[src/rtl/spi_pkg.sv]
`default_nettype none
// ============================================================================
// Module      : spi_pkg
// Description : Shared types and helpers for the parametrised SPI master.
//               - state_t      : transfer sequencer states
//               - MODE0..MODE3 : SPI mode encodings as {cpol, cpha}
//               - clog2_min1   : ceil(log2(n)) clamped to a minimum of 1
// Revision    : 1.0 - initial release
// ============================================================================
package spi_pkg;

  typedef enum logic [2:0] {
    IDLE     = 3'd0,
    LEAD     = 3'd1,
    TRANSFER = 3'd2,
    TRAIL    = 3'd3,
    DONE     = 3'd4
  } state_t;

  localparam logic [1:0] MODE0 = 2'b00;
  localparam logic [1:0] MODE1 = 2'b01;
  localparam logic [1:0] MODE2 = 2'b10;
  localparam logic [1:0] MODE3 = 2'b11;

  // Width of a field able to index n items; never narrower than one bit.
  function automatic int clog2_min1(input int n);
    return (n > 1) ? $clog2(n) : 1;
  endfunction

endpackage
`default_nettype wire

[src/rtl/spi_clk_div.sv]
`default_nettype none
// ============================================================================
// Module      : spi_clk_div
// Description : SCLK half-period timer. Counts 0..CLK_DIV-1 while enabled and
//               pulses tick on the last count; held at zero when disabled so
//               every transfer starts from a fresh half-period.
// Ports       : clk    - system clock
//               reset  - asynchronous active-low reset
//               enable - count while high, clear while low
//               tick   - one-cycle pulse marking the end of a half-period
// Revision    : 1.0 - initial release
// ============================================================================
module spi_clk_div
  import spi_pkg::*;
#(
  parameter int CLK_DIV = 2
) (
  input  logic clk,
  input  logic reset,
  input  logic enable,
  output logic tick
);

  localparam int                CNT_W  = clog2_min1(CLK_DIV);
  localparam logic [CNT_W-1:0]  C_WRAP = CNT_W'(CLK_DIV - 1);

  logic [CNT_W-1:0] r_cnt;
  logic             w_wrap;

  assign w_wrap = (r_cnt == C_WRAP);
  assign tick   = enable && w_wrap;

  always_ff @(posedge clk or negedge reset) begin
    if (!reset) begin
      r_cnt <= '0;
    end else if (!enable || w_wrap) begin
      r_cnt <= '0;
    end else begin
      r_cnt <= r_cnt + CNT_W'(1);
    end
  end

endmodule
`default_nettype wire

[src/rtl/spi_master_param.sv]
`default_nettype none
// ============================================================================
// Module      : spi_master_param
// Description : Full-duplex SPI master with parametrised word width, SCLK
//               divider and chip-select count. CPOL, CPHA, bit order and
//               target slave are latched per transfer on an accepted start.
// Ports       : clk, reset (async active-low)
//               start, tx_data, cs_sel, cpol, cpha, lsb_first - request side
//               busy, done, rx_data                          - response side
//               sclk, mosi, miso, chip_select_n              - SPI pins
// Revision    : 1.0 - initial release
// ============================================================================
module spi_master_param
  import spi_pkg::*;
#(
  parameter int DATA_W  = 8,
  parameter int NUM_CS  = 2,
  parameter int CLK_DIV = 2,
  // Derived from NUM_CS; leave at its default.
  parameter int CS_W    = clog2_min1(NUM_CS)
) (
  input  logic              clk,
  input  logic              reset,
  input  logic              start,
  input  logic [DATA_W-1:0] tx_data,
  input  logic [CS_W-1:0]   cs_sel,
  input  logic              cpol,
  input  logic              cpha,
  input  logic              lsb_first,
  output logic              busy,
  output logic              done,
  output logic [DATA_W-1:0] rx_data,
  output logic              sclk,
  output logic              mosi,
  input  logic              miso,
  output logic [NUM_CS-1:0] chip_select_n
);

  localparam int                EDGE_W      = clog2_min1(2 * DATA_W + 1);
  localparam logic [EDGE_W-1:0] C_LAST_EDGE = EDGE_W'(2 * DATA_W);

  state_t              r_state;
  state_t              w_next;
  logic                w_tick;
  logic                w_accept;
  logic                w_busy;

  logic [DATA_W-1:0]   r_tx;
  logic [DATA_W-1:0]   r_rx;
  logic [DATA_W-1:0]   r_rx_data;
  logic [EDGE_W-1:0]   r_edge_cnt;
  logic                r_cpha;
  logic                r_lsb;
  logic                r_sclk;
  logic                r_mosi;
  logic [NUM_CS-1:0]   r_cs_n;

  logic [EDGE_W-1:0]   w_edge;
  logic                w_last_edge;
  logic [DATA_W-1:0]   w_tx_src;
  logic                w_src_lsb;
  logic                w_tx_bit;
  logic [DATA_W-1:0]   w_tx_shift;
  logic [NUM_CS-1:0]   w_cs_dec;

  // DONE behaves like IDLE for start so back-to-back words need no gap
  // beyond the single DONE cycle.
  assign w_accept = start && ((r_state == IDLE) || (r_state == DONE));

  spi_clk_div #(
    .CLK_DIV (CLK_DIV)
  ) u_clk_div (
    .clk    (clk),
    .reset  (reset),
    .enable (w_busy),
    .tick   (w_tick)
  );

  // --------------------------------------------------------------------------
  // Sequencer
  // --------------------------------------------------------------------------
  always_ff @(posedge clk or negedge reset) begin
    if (!reset) begin
      r_state <= IDLE;
    end else begin
      r_state <= w_next;
    end
  end

  always_comb begin
    w_next = r_state;
    w_busy = 1'b0;
    done   = 1'b0;
    case (r_state)
      IDLE: begin
        if (start) w_next = LEAD;
      end
      LEAD: begin
        w_busy = 1'b1;
        if (w_tick) w_next = TRANSFER;
      end
      TRANSFER: begin
        w_busy = 1'b1;
        if (w_tick && w_last_edge) w_next = TRAIL;
      end
      TRAIL: begin
        w_busy = 1'b1;
        if (w_tick) w_next = DONE;
      end
      DONE: begin
        done   = 1'b1;
        w_next = start ? LEAD : IDLE;
      end
      default: w_next = IDLE;
    endcase
  end

  assign busy = w_busy;

  // --------------------------------------------------------------------------
  // Shift / sample datapath
  // --------------------------------------------------------------------------
  // Edge number (1-based) of the SCLK edge produced by the current tick;
  // odd numbers are leading edges.
  assign w_edge      = r_edge_cnt + EDGE_W'(1);
  assign w_last_edge = (w_edge == C_LAST_EDGE);

  // On an accepted start the first bit comes straight from tx_data so that
  // CPHA=0 has it on MOSI from the moment chip select falls.
  assign w_tx_src   = w_accept ? tx_data   : r_tx;
  assign w_src_lsb  = w_accept ? lsb_first : r_lsb;
  assign w_tx_bit   = w_src_lsb ? w_tx_src[0] : w_tx_src[DATA_W-1];
  assign w_tx_shift = w_src_lsb ? (w_tx_src >> 1) : (w_tx_src << 1);

  // Out-of-range cs_sel matches nothing, leaving all selects high.
  always_comb begin
    w_cs_dec = '1;
    for (int i = 0; i < NUM_CS; i++) begin
      if (cs_sel == CS_W'(i)) w_cs_dec[i] = 1'b0;
    end
  end

  always_ff @(posedge clk or negedge reset) begin
    if (!reset) begin
      r_tx       <= '0;
      r_rx       <= '0;
      r_rx_data  <= '0;
      r_edge_cnt <= '0;
      r_cpha     <= 1'b0;
      r_lsb      <= 1'b0;
      r_sclk     <= 1'b0;
      r_mosi     <= 1'b0;
      r_cs_n     <= '1;
    end else if (w_accept) begin
      // r_sclk doubles as the latched CPOL: it always returns to it.
      r_sclk     <= cpol;
      r_cpha     <= cpha;
      r_lsb      <= lsb_first;
      r_cs_n     <= w_cs_dec;
      r_tx       <= cpha ? tx_data : w_tx_shift;
      r_mosi     <= cpha ? 1'b0    : w_tx_bit;
      r_rx       <= '0;
      r_edge_cnt <= '0;
    end else if (w_tick) begin
      case (r_state)
        TRANSFER: begin
          r_sclk     <= ~r_sclk;
          r_edge_cnt <= w_edge;
          // CPHA=0 samples on leading (odd) edges, CPHA=1 on trailing ones;
          // the other edge type launches the next bit, except the final
          // trailing edge of CPHA=0 which has nothing left to send.
          if (w_edge[0] != r_cpha) begin
            r_rx <= r_lsb ? {miso, r_rx[DATA_W-1:1]} : {r_rx[DATA_W-2:0], miso};
          end else if (!w_last_edge) begin
            r_mosi <= w_tx_bit;
            r_tx   <= w_tx_shift;
          end
        end
        TRAIL: begin
          r_cs_n    <= '1;
          r_mosi    <= 1'b0;
          r_rx_data <= r_rx;
        end
        default: ;
      endcase
    end
  end

  assign sclk          = r_sclk;
  assign mosi          = r_mosi;
  assign chip_select_n = r_cs_n;
  assign rx_data       = r_rx_data;

endmodule
`default_nettype wire

[config.mk]
export PLATFORM = asap7
export DESIGN_NAME = spi_master_param
export DESIGN_NICKNAME = d
export VERILOG_FILES = /design/src/rtl/spi_pkg.sv /design/src/rtl/spi_clk_div.sv /design/src/rtl/spi_master_param.sv
export SDC_FILE = /design/constraint.sdc
export NUM_CORES = 1
export LEC_CHECK = 0
export BUFFER_PORTS_ARGS = -buffer_cell BUFx2_ASAP7_75t_R
export CORE_MARGIN = 2
export CORE_UTILIZATION = 50
export CORNER = TC
export CTS_CLUSTER_DIAMETER = 50
export DETAILED_ROUTE_END_ITERATION = 7
export PLACE_DENSITY = 0.72
export SKIP_LAST_GASP = 1
export SLEW_MARGIN = 20
export SYNTH_ARGS = -nofsm -noshare
export SYNTH_HDL_FRONTEND = slang
export SYNTH_SLANG_ARGS = --single-unit
[constraint.sdc]
# times in ps, capacitances in fF
create_clock -name clk -period 612 [get_ports clk]
set_clock_uncertainty 20 [all_clocks]
set_input_delay 61.2 -clock clk [delete_from_list [all_inputs] [get_ports clk]]
set_output_delay 61.2 -clock clk [all_outputs]
set_load 1 [all_outputs]
; Yosys cells after proc, flatten, opt, wreduce, memory -nomap -nowiden
; Cells that the tools add are included.
[word_totals]
out_inout_bits = 14
word_cells = 90
input_bits = 16
register_bits = 39
[classes]
eq_ne = 14
n_bitwise = 2
reduce_logical = 20
mux = 41
addsub = 2
[ops]
columns = operator, count
row1 = two-way mux 8 bit, 13
row2 = two-way mux 1 bit, 16
row3 = two-way mux 5 bit, 3
row4 = case mux 3 bit (5 select lines), 1
row5 = two-way mux 3 bit, 4
row6 = "inequality test 2 bit, second input constant", 6
row7 = AND reduction 4 bit, 3
row8 = nonzero test 2 bit, 4
row9 = "equality test 3 x 2 -> 1 bit, second input constant", 2
row10 = two-way mux 2 bit, 3
row11 = "inequality test 3 bit, second input constant", 2
row12 = AND reduction 3 bit, 2
row13 = "adder 5 x 1 -> 5 bit, second input constant", 1
row14 = "equality test 5 bit, second input constant", 1
row15 = AND reduction 2 bit, 2
row16 = "equality test 3 x 1 -> 1 bit, second input constant", 1
row17 = "equality test 3 bit, second input constant", 1
row18 = logical AND 1 bit, 3
row19 = zero test 3 bit, 1
row20 = nonzero test 3 bit, 1
row21 = OR reduction 3 bit, 1
row22 = logical OR 1 bit, 2
row23 = inverter 1 bit, 2
row24 = case mux 1 bit (2 select lines), 1
row25 = 3 further kinds, 3

; Logic depth before layout (Yosys ltp)
; Gate-level depths: netlist of the first run.
[depth]
depth_word = 10
ltp_mapped = 7
depth_no_buf = 6

; By module
; A second synthesis of the first run with hierarchy kept.
[unflattened]
cells_unflattened = 248
area_unflattened_um2 = 33.942
[by_module_without_submodules]
columns = mod, seq_area_each_um2, cells_each, n_inst, area_per_inst_um2
row1 = spi_master_param, 14.405, 243, 1, 33.228
row2 = spi_clk_div, 0.379, 5, 1, 0.714

; Least setup slack after synthesis of the first run
; No wires, ideal clock.
[synth_timing]
kind = reg-to-reg
from = register r_edge_cnt[0]
to = register r_tx[5]
t_arrival_ps = 248.8
setup_time_ps = 21.5
path_stages_with_launch = 7
path_slack_ps = 321.7
synth_period_minus_slack_ps = 290.3
path_buffers = 1
required_time_ps = 570.5
path_cell_list = DFFASRHQNx1 -> XNOR2x1 -> OR5x1 -> OA21x2 -> BUFx6f -> AOI21x1 -> AO32x1
[synth_via]
elab_chain_cells = 4
elab_cells_between_ends = 6
cone_classes = 1 x add/sub / 4 x eq/ne / 1 x reduce/logical
[synth_lines]
columns = element, line
row1 = "start, declared", spi_master_param.sv:51  ; logic [EDGE_W-1:0] r_edge_cnt;
row2 = "start signal, assigned", spi_master_param.sv:168  ; r_edge_cnt <= w_edge;
row3 = adder 5 x 1 -> 5 bit (*), spi_master_param.sv:125  ; assign w_edge = r_edge_cnt + EDGE_W'(1);
row4 = equality test 5 bit / inequality test 1 bit (equally long branches), "spi_master_param.sv:126, spi_master_param.sv:172"
row5 = inequality test 2 bit (no source line), -
row6 = AND reduction 4 bit (no source line) (*), -
row7 = "end signal, assigned", spi_master_param.sv:160  ; r_tx <= cpha ? tx_data : w_tx_shift;
row8 = "end signal, assigned", spi_master_param.sv:176  ; r_tx <= w_tx_shift;
row9 = "end, declared", spi_master_param.sv:48  ; logic [DATA_W-1:0] r_tx;
; Mark *: on every way between the ends. The rest lies on a longest branch, timed or not.
; A chain may end at the register's enable or synchronous reset.

; Worst setup path in the final report of the first run
[layout_timing]
from = register r_state[1]
to = register r_tx[6]
[layout_via]
elab_chain_cells = 10
elab_cells_between_ends = 24
cone_classes = 6 x eq/ne / 10 x mux / 8 x reduce/logical
[layout_lines]
columns = element, line
row1 = "start, declared", spi_master_param.sv:42  ; state_t r_state;
row2 = "start signal, assigned", spi_master_param.sv:86  ; r_state <= w_next;
row3 = equality test 3 bit / zero test 3 bit (equally long branches), spi_master_param.sv:68  ; assign w_accept = start && ((r_state == IDLE) || (r_state == DONE));
row4 = logical OR 1 bit, spi_master_param.sv:68
row5 = logical AND 1 bit, spi_master_param.sv:68
row6 = two-way mux 8 bit / two-way mux 1 bit (equally long branches), -
row7 = two-way mux 8 bit, spi_master_param.sv:133  ; assign w_tx_shift = w_src_lsb ? (w_tx_src >> 1) : (w_tx_src << 1);
row8 = two-way mux 8 bit, spi_master_param.sv:174  ; end else if (!w_last_edge) begin
row9 = two-way mux 8 bit, spi_master_param.sv:172  ; if (w_edge[0] != r_cpha) begin
row10 = two-way mux 8 bit, spi_master_param.sv:165  ; case (r_state)
row11 = two-way mux 8 bit, spi_master_param.sv:164  ; end else if (w_tick) begin
row12 = two-way mux 8 bit, spi_master_param.sv:154  ; end else if (w_accept) begin
; Several ways; a longest one is shown, not always the timed one. The select of a mux whose other input is x is not followed.

==> results.md, run 1 <==
* Status: complete, no violations
* DRT iter0 DRCs at 71
* Crit path DAT at 381 ps
* Crit path launch type: flip-flop
* Placed standard-cell area at 36.8 µm²
* Most instantiated cells after synthesis: DFFASRHQNx1 (39), INVx1 (31), AND2x2 (19), AO21x1 (19), NAND2x1 (18)
* ANT nets after route at 0
* Area leader, netlist: DFFASRHQNx1
* Pwr dens at 11200 nW/µm²
* Port bufs at 29
* Clock-pin slew of the registers on the worst-case setup and hold paths at 39 ps
* Unrepaired setup endpoints after global routing: false
* Fin crit share at 0.598
* Cells after Synth at 232
* Setup Viol. Count Final at 0
* Die ar. at 146 µm²
* Layout area overhead at 15.8%
* Final core occ at 0.603
* Seq. cell area at 14.8 µm²
* Root Buffer: BUFx2
* CTS tree: done
* M2 wire length at 243 µm
* Die Ht at 12.1 µm
* Gate power share at 0.513
* Seq pwr share at 0.376
* Post-Syn Area at 32.6 µm²
* Critical Path Sink Type: flip-flop
* CP max FO at 21
* Final non-filler cell total at 353
* Clock share of power at 0.111
* WL M3 at 282 µm
* Count of cell types in the netlist at 30
* Final nets at 310
* Via count at 2286
* Max Fclk at 2.73 GHz
* Post-synth top area share at 0.454
* Multi-input logic area at 15.0 µm²
* Htree depth at 2
* Routed vias/inst at 6.48
* Tightest Pin Transition at 178 ps
* Fin. Hold Viols at 0
* Total power at 0.421 mW
* Leakage power at 23.6 nW
* Initial core utilization at 0.520
* Switching pwr at 0.167 mW
* Cts hold-fix bufs at 1
* Vias in the first global route at 1996
* # Max-Cap Violations at 0
* Final Max Tran Viols at 0
* Count leader, synth: DFFASRHQNx1
* Global-route wire length before repair at 990 µm
* Register area share after synthesis at 0.454
* ANT cells at 0
* Top Metal Used: M5
* Die W at 12.1 µm
* Slew margin rel. at 0.445
* First drt pass iteration count at 2
* DRC violations left at 0
* IO Pins at 30
* R2R Setup Slk at 246 ps
* FP Rows at 29
* Overall routing resource usage at 0.0506
* VDD IR max at 0.00194 V
* Number of synthesized register bits at 39
* Top cells by area, synth: DFFASRHQNx1 (45%), AND2x2 (5.1%), AO21x1 (5.1%), NAND2x1 (4.8%), INVx1 (4.2%)
* Routability cong. at 0.529
* Tmin final at 366 ps
* WP data required at 628 ps
* Clock buffer count from CTS at 5
* Final wirelength at 599 µm
* Clock Tree Buf Depth at 2
* FFs w/ async S/R, synth at 1.00
* Synth warn at 1
* # fillers at 356
* Switching portion of total power at 0.396
* Setup Fix Bufs, Post-CTS at 0
* Grt total ovfl at 0
* Pint at 0.254 mW
* Top_reg_cell synth: DFFASRHQNx1
* Setup TNS at 0 ps
* Post-route cell area at 37.7 µm²
* Largest net degree at the start of global routing at 40
* Post-CTS Resized at 0
* Clock latency on the worst-skew pair at 54 ps
* HPWL after detailed placement at 442 µm
* M4 wirelength from detailed routing at 53 µm
* DP Cell Count at 344
* Drt wl/cell at 1.70 µm
* Clk sinks at 39
* Share of layout cells above drive strength 1 at 0.292
* CP Class: flip-flop to flip-flop
* Hold/Removal Path Class: primary input to flip-flop
* Core area at 62.6 µm²
* Avg Cell Area, Syn at 0.140 µm²
==> power by group through the flow <==
stage          sequential (mW)  clock (mW)  combinational, mW
6_report                 0.158      0.0468              0.216
5_1_grt                  0.161      0.0501              0.227
4_1_cts                  0.158      0.0471              0.217
3_5_place_dp             0.161           0              0.216
3_3_place_gp             0.160           0              0.214
2_1_floorplan            0.148           0              0.204
==> per-stage QoR <==
step | setup slack, ps | hold WS [ps]
after floorplan | 322 | 14.5
after global placement | 256 | 39.1
after detailed placement | 253 | 39.0
after CTS | 248 | 4.12
after global routing | 234 | 0.0225
final | 246 | 3.95
==> routing by layer <==
layer,track usage,vias to the layer above
M7,0,-
M6,0,0
M5,0.0150,0
M4,0.0192,19
M3,0.0924,123
M2,0.121,1273
M1,-,871
==> layout make-up <==
class,count,area share
well taps,58,0.0449
flip-flops and latches,39,0.392
clock buffers,7,0.0197
clock inverters,1,0.00193
tie cells,39,0.0452
repair buffers,30,0.0580
multi-input cells,145,0.397
inverters,34,0.0414
==> layout by cell type, fill, tap and decap left out, types with 2 or more instances in the layout <==
cell         instances
NAND2x1             18
OA21x2              13
INVx1               31
AND2x2              19
AOI21x1              7
DFFASRHQNx1         39
AND3x1              14
XNOR2x2              2
OR5x1                3
INVx2                2
AND4x1               2
AO222x2              2
OA211x2              2
OR2x2                5
NOR2x1               5
OAI22x1              8
AO21x1              19
AOI22x1              5
OR3x1                6
AO32x1               5
TIEHIx1             39
BUFx2               35
OR4x1                6
==> cells by family (layout without fill, tap and decap cells) <==
| family | Yosys count | count (layout) | synth area share |
|---|---|---|---|
| AO/OA/AOI/OAI | 61 | 61 | 0.211 |
| buffers and inverters | 47 | 72 | 0.0851 |
| flip-flops | 39 | 39 | 0.454 |
| XOR/XNOR | 3 | 3 | 0.0152 |
| other | 1 | 39 | 0.00134 |
| AND/OR/NAND/NOR | 81 | 81 | 0.233 |
==> critical path, cell delays in order, from the launching register on <==
cell and delay, ps:
DFFASRHQNx1 101, AND3x1 100, NAND2x1 23, OA211x2 45
OR4x1 40, AOI22x1 15
==> path summary, 6_finish.rpt <==
| path | to | startpoint | cells past startpoint |
|---|---|---|---|
| max | r_tx[6] | r_state[1] | 5 |
| min | chip_select_n[1] | cs_sel | 3 |
| max reg2reg | r_tx[6] | r_state[1] | 5 |
| min reg2reg | r_tx[1] | r_tx[1] | 1 |
| max in group asynchronous | chip_select_n[0] | reset | 1 |
| min in group asynchronous | r_tx[2] | reset | 1 |
==> state kept, by name (all words and copies together), names as in the netlist <==
name and count:
chip_select_n 2, mosi 1, r_cpha 1, r_edge_cnt 5
r_lsb 1, r_rx 8, r_state 3, r_tx 8
rx_data 8, sclk 1, u_clk_div.r_cnt 1
Power figures use the tool's default switching activity.
==> run 2: changes to the inputs <==
==> constraint.sdc (replaced) <==
# times in ps, capacitances in fF
create_clock -name clk -period 370 [get_ports clk]
set_clock_uncertainty 20 [all_clocks]
set_input_delay 37 -clock clk [delete_from_list [all_inputs] [get_ports clk]]
set_output_delay 37 -clock clk [all_outputs]
set_load 1 [all_outputs]
==> run 2 against run 1 <==
  * The run now ends with negative hold slack unresolved
  * Sequential cell count is the same
  * Critical path depth is the same
  * Final cell count grew 5.9%
  * Largest power group unchanged
==> results.md, run 2 (synthesis gave the netlist of run 1 again) <==
* Routed vias/inst at 6.26 (-3.4%)
* Die W at 12.1 µm (unchanged)
* Clk sinks at 39 (unchanged)
* Clock-pin slew of the registers on the worst-case setup and hold paths at 36 ps (-3 ps)
* DRT iter0 DRCs at 77 (+8.5%)
* Fin. Hold Viols at 4 (+4)
* Root Buffer: BUFx2
* Core area at 62.6 µm² (unchanged)
* Final core occ at 0.628 (+0.0259)
* First drt pass iteration count at 3 (+1)
* ANT nets after route at 0 (unchanged)
* Status: finished, violations left
* Leakage power at 25.5 nW (+7.8%)
* Layout area overhead at 20.8%
* Routability cong. at 0.532 (+0.59%)
* R2R Setup Slk at 33 ps (-214 ps)
* Clock latency on the worst-skew pair at 54 ps (about the same)
* Post-CTS Resized at 0 (unchanged)
* HPWL after detailed placement at 438 µm (-0.91%)
* Reg-to-Reg Start: r_state[1]
* VDD IR max at 0.00429 V (+120%)
* Final nets at 331 (+6.8%)
* Violated checks: negative hold slack
* R2R cell count at 5 (unchanged)
* Crit path launch type: flip-flop
* Hold/Removal Path Class: primary input to async pin
* Initial core utilization at 0.520 (unchanged)
* Fin crit share at 0.912 (+0.315)
* Htree depth at 2 (unchanged)
* Clock Tree Buf Depth at 2 (unchanged)
* Global-route wire length before repair at 1000 µm (+1.3%)
* Critical Path Sink Type: flip-flop
* Most common cell after layout, fill and taps aside: BUFx2
* Cts hold-fix bufs at 16 (+15)
* Overall routing resource usage at 0.0509 (+0.000312)
* Pwr dens at 18100 nW/µm² (+62%)
* IO Pins at 30 (unchanged)
* Max Fclk at 2.96 GHz (+8.4%)
* Largest net degree at the start of global routing at 40 (unchanged)
* Setup Fix Bufs, Post-CTS at 0 (unchanged)
* CP max FO at 19 (-9.5%)
* Final Max Tran Viols at 0 (unchanged)
* WP data required at 388 ps (-239 ps)
* # Max-Cap Violations at 0 (unchanged)
* Setup TNS at 0 ps (unchanged)
* FF-to-FF End: r_tx[7]
* Drt wl/cell at 1.61 µm (-5.1%)
* Final wirelength at 602 µm (+0.50%)
* Die Ht at 12.1 µm (unchanged)
* Clock buffer count from CTS at 5 (unchanged)
* CTS tree: done
* Tightest Pin Transition at 191 ps (+13.3 ps)
* Via count at 2340 (+2.4%)
* FP Rows at 29 (unchanged)
* Share of layout cells above drive strength 1 at 0.339 (+0.0471)
* Total power at 0.712 mW (+69%)
* DRC violations left at 0 (unchanged)
* Hold Slack at -3.15 ps (-7.09 ps)
* Crit path DAT at 356 ps (-26 ps)
* Setup Viol. Count Final at 0 (unchanged)
* Port bufs at 29 (unchanged)
* Slew margin rel. at 0.403 (-0.0415)
* Grt total ovfl at 0 (unchanged)
* CP Class: flip-flop to flip-flop
* Unrepaired setup endpoints after global routing: false
* Vias in the first global route at 2078 (+4.1%)
* Most frequent cells in the layout: BUFx2 (50), DFFASRHQNx1 (39), TIEHIx1 (39)
* Die ar. at 146 µm² (unchanged)
* Tmin final at 337 ps (-28.2 ps)
* ANT cells at 0 (unchanged)
[run 2: cell count changes in the layout (fill, tap and decap cells not counted)]
cell   before  now
BUFx3       0    6
BUFx2      35   50
[run 2: worst max-delay path by stage]
stage / from / depth (start not counted) / endpoint / slack, ps
final: r_state[1] / 5 / r_tx[7] / 33
after global routing: r_state[1] / 5 / r_tx[7] / 24
after CTS: r_state[1] / 5 / r_tx[7] / 39
after detailed placement: r_state[1] / 5 / r_tx[6] / 47
after global placement: r_state[1] / 5 / r_tx[6] / 51
after floorplan: r_edge_cnt[0] / 6 / r_tx[5] / 80
[run 2: metal layers]
layer / track usage / routed length (µm) / vias up
M1: - / - / 913
M7: 0 / 0 / -
M6: 0 / 0 / 0
M3: 0.0974 / 290 / 124
M5: 0.0147 / 18 / 0
M4: 0.0165 / 45 / 20
M2: 0.120 / 247 / 1283
[run 2: cell type report]
| class | instances | area (µm²) |
|---|---|---|
| well taps | 58 | 1.69 |
| fillers | 345 | 23.3 |
| multi-input cells | 145 | 15.0 |
| flip-flops and latches | 39 | 14.8 |
| tie cells | 39 | 1.71 |
| clock buffers | 7 | 0.744 |
| inverters | 34 | 1.56 |
| repair buffers | 51 | 3.81 |
| clock inverters | 1 | 0.0729 |
[run 2: metrics by stage]
| stage | area [µm²] | setup WS (ps) | cells |
|---|---|---|---|
| finish | 39.3 | 32.5 | 374 |
| global route | 39.3 | 24.3 | 374 |
| CTS | 39.3 | 38.7 | 374 |
| global placement | 37.3 | 50.6 | 350 |
| floorplan | 34.2 | 79.7 | 270 |
| detailed placement | 37.3 | 47.2 | 350 |
[run 2: power breakdown]
group,switching (mW),internal (mW),leakage (nW)
Combinational,0.187,0.198,18.0
Clock,0.0415,0.0352,0.964
Sequential,0.0497,0.201,6.52
Total,0.278,0.434,25.5
[run 2: critical path, cell delays in order (launching register included)]
cell and delay (ps):
DFFASRHQNx1 85, AND3x1 68, AND2x2 61, OR4x1 45
AOI22x1 16, BUFx2 22
==> run 3: changes to the inputs <==
--- a/config.mk
+++ b/config.mk
@@ -7,11 +7,11 @@
 export LEC_CHECK = 0
 export BUFFER_PORTS_ARGS = -buffer_cell BUFx2_ASAP7_75t_R
 export CORE_MARGIN = 2
-export CORE_UTILIZATION = 50
+export CORE_UTILIZATION = 58
 export CORNER = TC
 export CTS_CLUSTER_DIAMETER = 50
 export DETAILED_ROUTE_END_ITERATION = 7
-export PLACE_DENSITY = 0.72
+export PLACE_DENSITY = 0.81
 export SKIP_LAST_GASP = 1
 export SLEW_MARGIN = 20
 export SYNTH_ARGS = -nofsm -noshare
==> run 3 against run 2 <==
  * The run now ends clean
  * Routed wire length is 0.83% lower
  * Combinational power hardly changed
  * Non-clock buffer count is 2 higher
  * Fmax is 7.5% higher
  * Register-to-register slack better by 24 ps
  * Die area is 9.3% lower
  * Hold slack better by 7.3 ps
  * Via count is 0.38% lower
  * Clock-buffer cell count stayed put
  * Highest routed layer unchanged
==> results.md, run 3 (synthesis gave the netlist of run 1 again) <==
* Final worst setup slack at 56.0 ps (+23.5 ps)
* Layout area overhead at 20.9% (about the same)
* Routability cong. at 0.544 (+2.1%)
* DP Worst Slack at 62.2 ps (+15.0 ps)
* Placed standard-cell area at 37.2 µm² (-0.31%)
* WL M3 at 298 µm (+2.8%)
* Grt total ovfl at 0 (unchanged)
* Clock-pin slew of the registers on the worst-case setup and hold paths at 38 ps (+2 ps)
* First drt pass iteration count at 3 (unchanged)
* Via count at 2331 (-0.38%)
* # Max-Cap Violations at 0 (unchanged)
* HPWL after detailed placement at 438 µm (about the same)
* Port bufs at 29 (unchanged)
* Cts hold-fix bufs at 17 (+1)
* Htree depth at 2 (unchanged)
* Crit path launch type: flip-flop
* Max Fclk at 3.19 GHz (+7.5%)
* Final wirelength at 597 µm (-0.83%)
* Crit path DAT at 346 ps (-10 ps)
* CP max FO at 13 (-6)
* VDD IR max at 0.00344 V (-20%)
* Global-route wire length before repair at 998 µm (-0.50%)
* WP data required at 402 ps (+14 ps)
* Unrepaired setup endpoints after global routing: false
* ANT nets after route at 0 (unchanged)
* Setup Viol. Count Final at 0 (unchanged)
* DP Cell Count at 346 (-1.1%)
* Slew margin rel. at 0.580 (+0.177)
* Drt wl/cell at 1.60 µm (-0.30%)
* Clock buffer count from CTS at 5 (unchanged)
* Setup Fix Bufs, Post-CTS at 0 (unchanged)
* Setup TNS at 0 ps (unchanged)
* Total power at 0.710 mW (-0.26%)
* Tightest Pin Transition at 135 ps (-56.5 ps)
* Final Max Tran Viols at 0 (unchanged)
* Fin crit share at 0.849 (-0.0636)
* Clock latency on the worst-skew pair at 54 ps (about the same)
* Post-route cell area at 39.4 µm² (about the same)
* Overall routing resource usage at 0.0557 (+0.00483)
* Most frequent cells in the layout: BUFx2 (52), DFFASRHQNx1 (39), TIEHIx1 (39)
* FP Rows at 27 (-6.9%)
* Largest net degree at the start of global routing at 23 (-43%)
* Final nets at 333 (+0.60%)
* CP Class: flip-flop to flip-flop
* Root Buffer: BUFx2
* Status: complete, no violations
* Leakage power at 25.5 nW (+0.19%)
* Core area at 53.9 µm² (-14%)
* DRC violations left at 0 (unchanged)
* Die ar. at 132 µm² (-9.3%)
* # fillers at 280 (-19%)
* Critical Path Sink Type: flip-flop
* Die W at 11.5 µm (-4.8%)
* DRT iter0 DRCs at 83 (+7.8%)
* CTS tree: done
* Pwr dens at 18000 nW/µm² (-0.34%)
* M4 wirelength from detailed routing at 49 µm (+8.9%)
* Clock Tree Buf Depth at 2 (unchanged)
* Hold/Removal Path Class: primary input to flip-flop
* Initial core utilization at 0.604 (+0.0834)
* Share of layout cells above drive strength 1 at 0.343 (+0.00416)
* Clk sinks at 39 (unchanged)
* Most common cell after layout, fill and taps aside: BUFx2
* Vias in the first global route at 2093 (+0.72%)
* ANT cells at 0 (unchanged)
* IO Pins at 30 (unchanged)
* Die Ht at 11.5 µm (-4.8%)
* M2 wire length at 229 µm (-7.3%)
* Final non-filler cell total at 372 (-0.53%)
* Routed vias/inst at 6.27 (+0.15%)
* Fin. Hold Viols at 0 (-4)
* Tmin final at 314 ps (-23.5 ps)
* Post-CTS Resized at 0 (unchanged)
run 3: worst paths after layout:
kind / from / to / slack [ps] / cells after the start
worst max-delay path: r_edge_cnt[0] / r_tx[2] / 56 / 5
worst min-delay path: tx_data[0] / r_tx[0] / 4 / 3
worst max register to register: r_edge_cnt[0] / r_tx[2] / 56 / 5
worst min register to register: r_tx[1] / r_tx[1] / 38 / 1
max in group asynchronous: reset / chip_select_n[0] / 266 / 4
min in group asynchronous: reset / rx_data[5] / 7 / 4
run 3: stage by stage:
stage | hold WS, ps | utilization
4_1_cts | 1.08 | 0.728
5_1_grt | 0.980 | 0.730
3_3_place_gp | 31.7 | 0.690
2_1_floorplan | -9.67 | -
6_report | 4.16 | 0.730
3_5_place_dp | 32.0 | 0.690
run 3: power breakdown:
group	switching (mW)	internal (mW)
Combinational	0.188	0.196
Clock	0.0423	0.0352
Sequential	0.0483	0.201
run 3: worst max-delay path: stages (launching register included):
cell	delay [ps]
DFFASRHQNx1	84
XNOR2x1	35
OR5x1	53
OA21x2	51
AO32x1	43
AO21x1	23
run 3: per-layer routing:
metal | part of all wire | track usage | up-vias
M7 | 0 | 0 | -
M6 | 0 | 0 | 0
M5 | 0.032 | 0.0163 | 0
M4 | 0.082 | 0.0194 | 19
M3 | 0.50 | 0.107 | 130
M2 | 0.38 | 0.130 | 1266
M1 | - | - | 916
run 3: final cells by class:
class                           instances  area, µm²  share of cell area
Clock inverter                          1     0.0729             0.00185
Tap cell                               54       1.57              0.0400
Tie cell                               39       1.71              0.0433
Sequential cell                        39       14.8               0.376
Timing Repair Buffer                   53       3.95               0.100
Clock buffer                            7      0.744              0.0189
Inverter                               34       1.56              0.0396
Multi-Input combinational cell        145       15.0               0.380
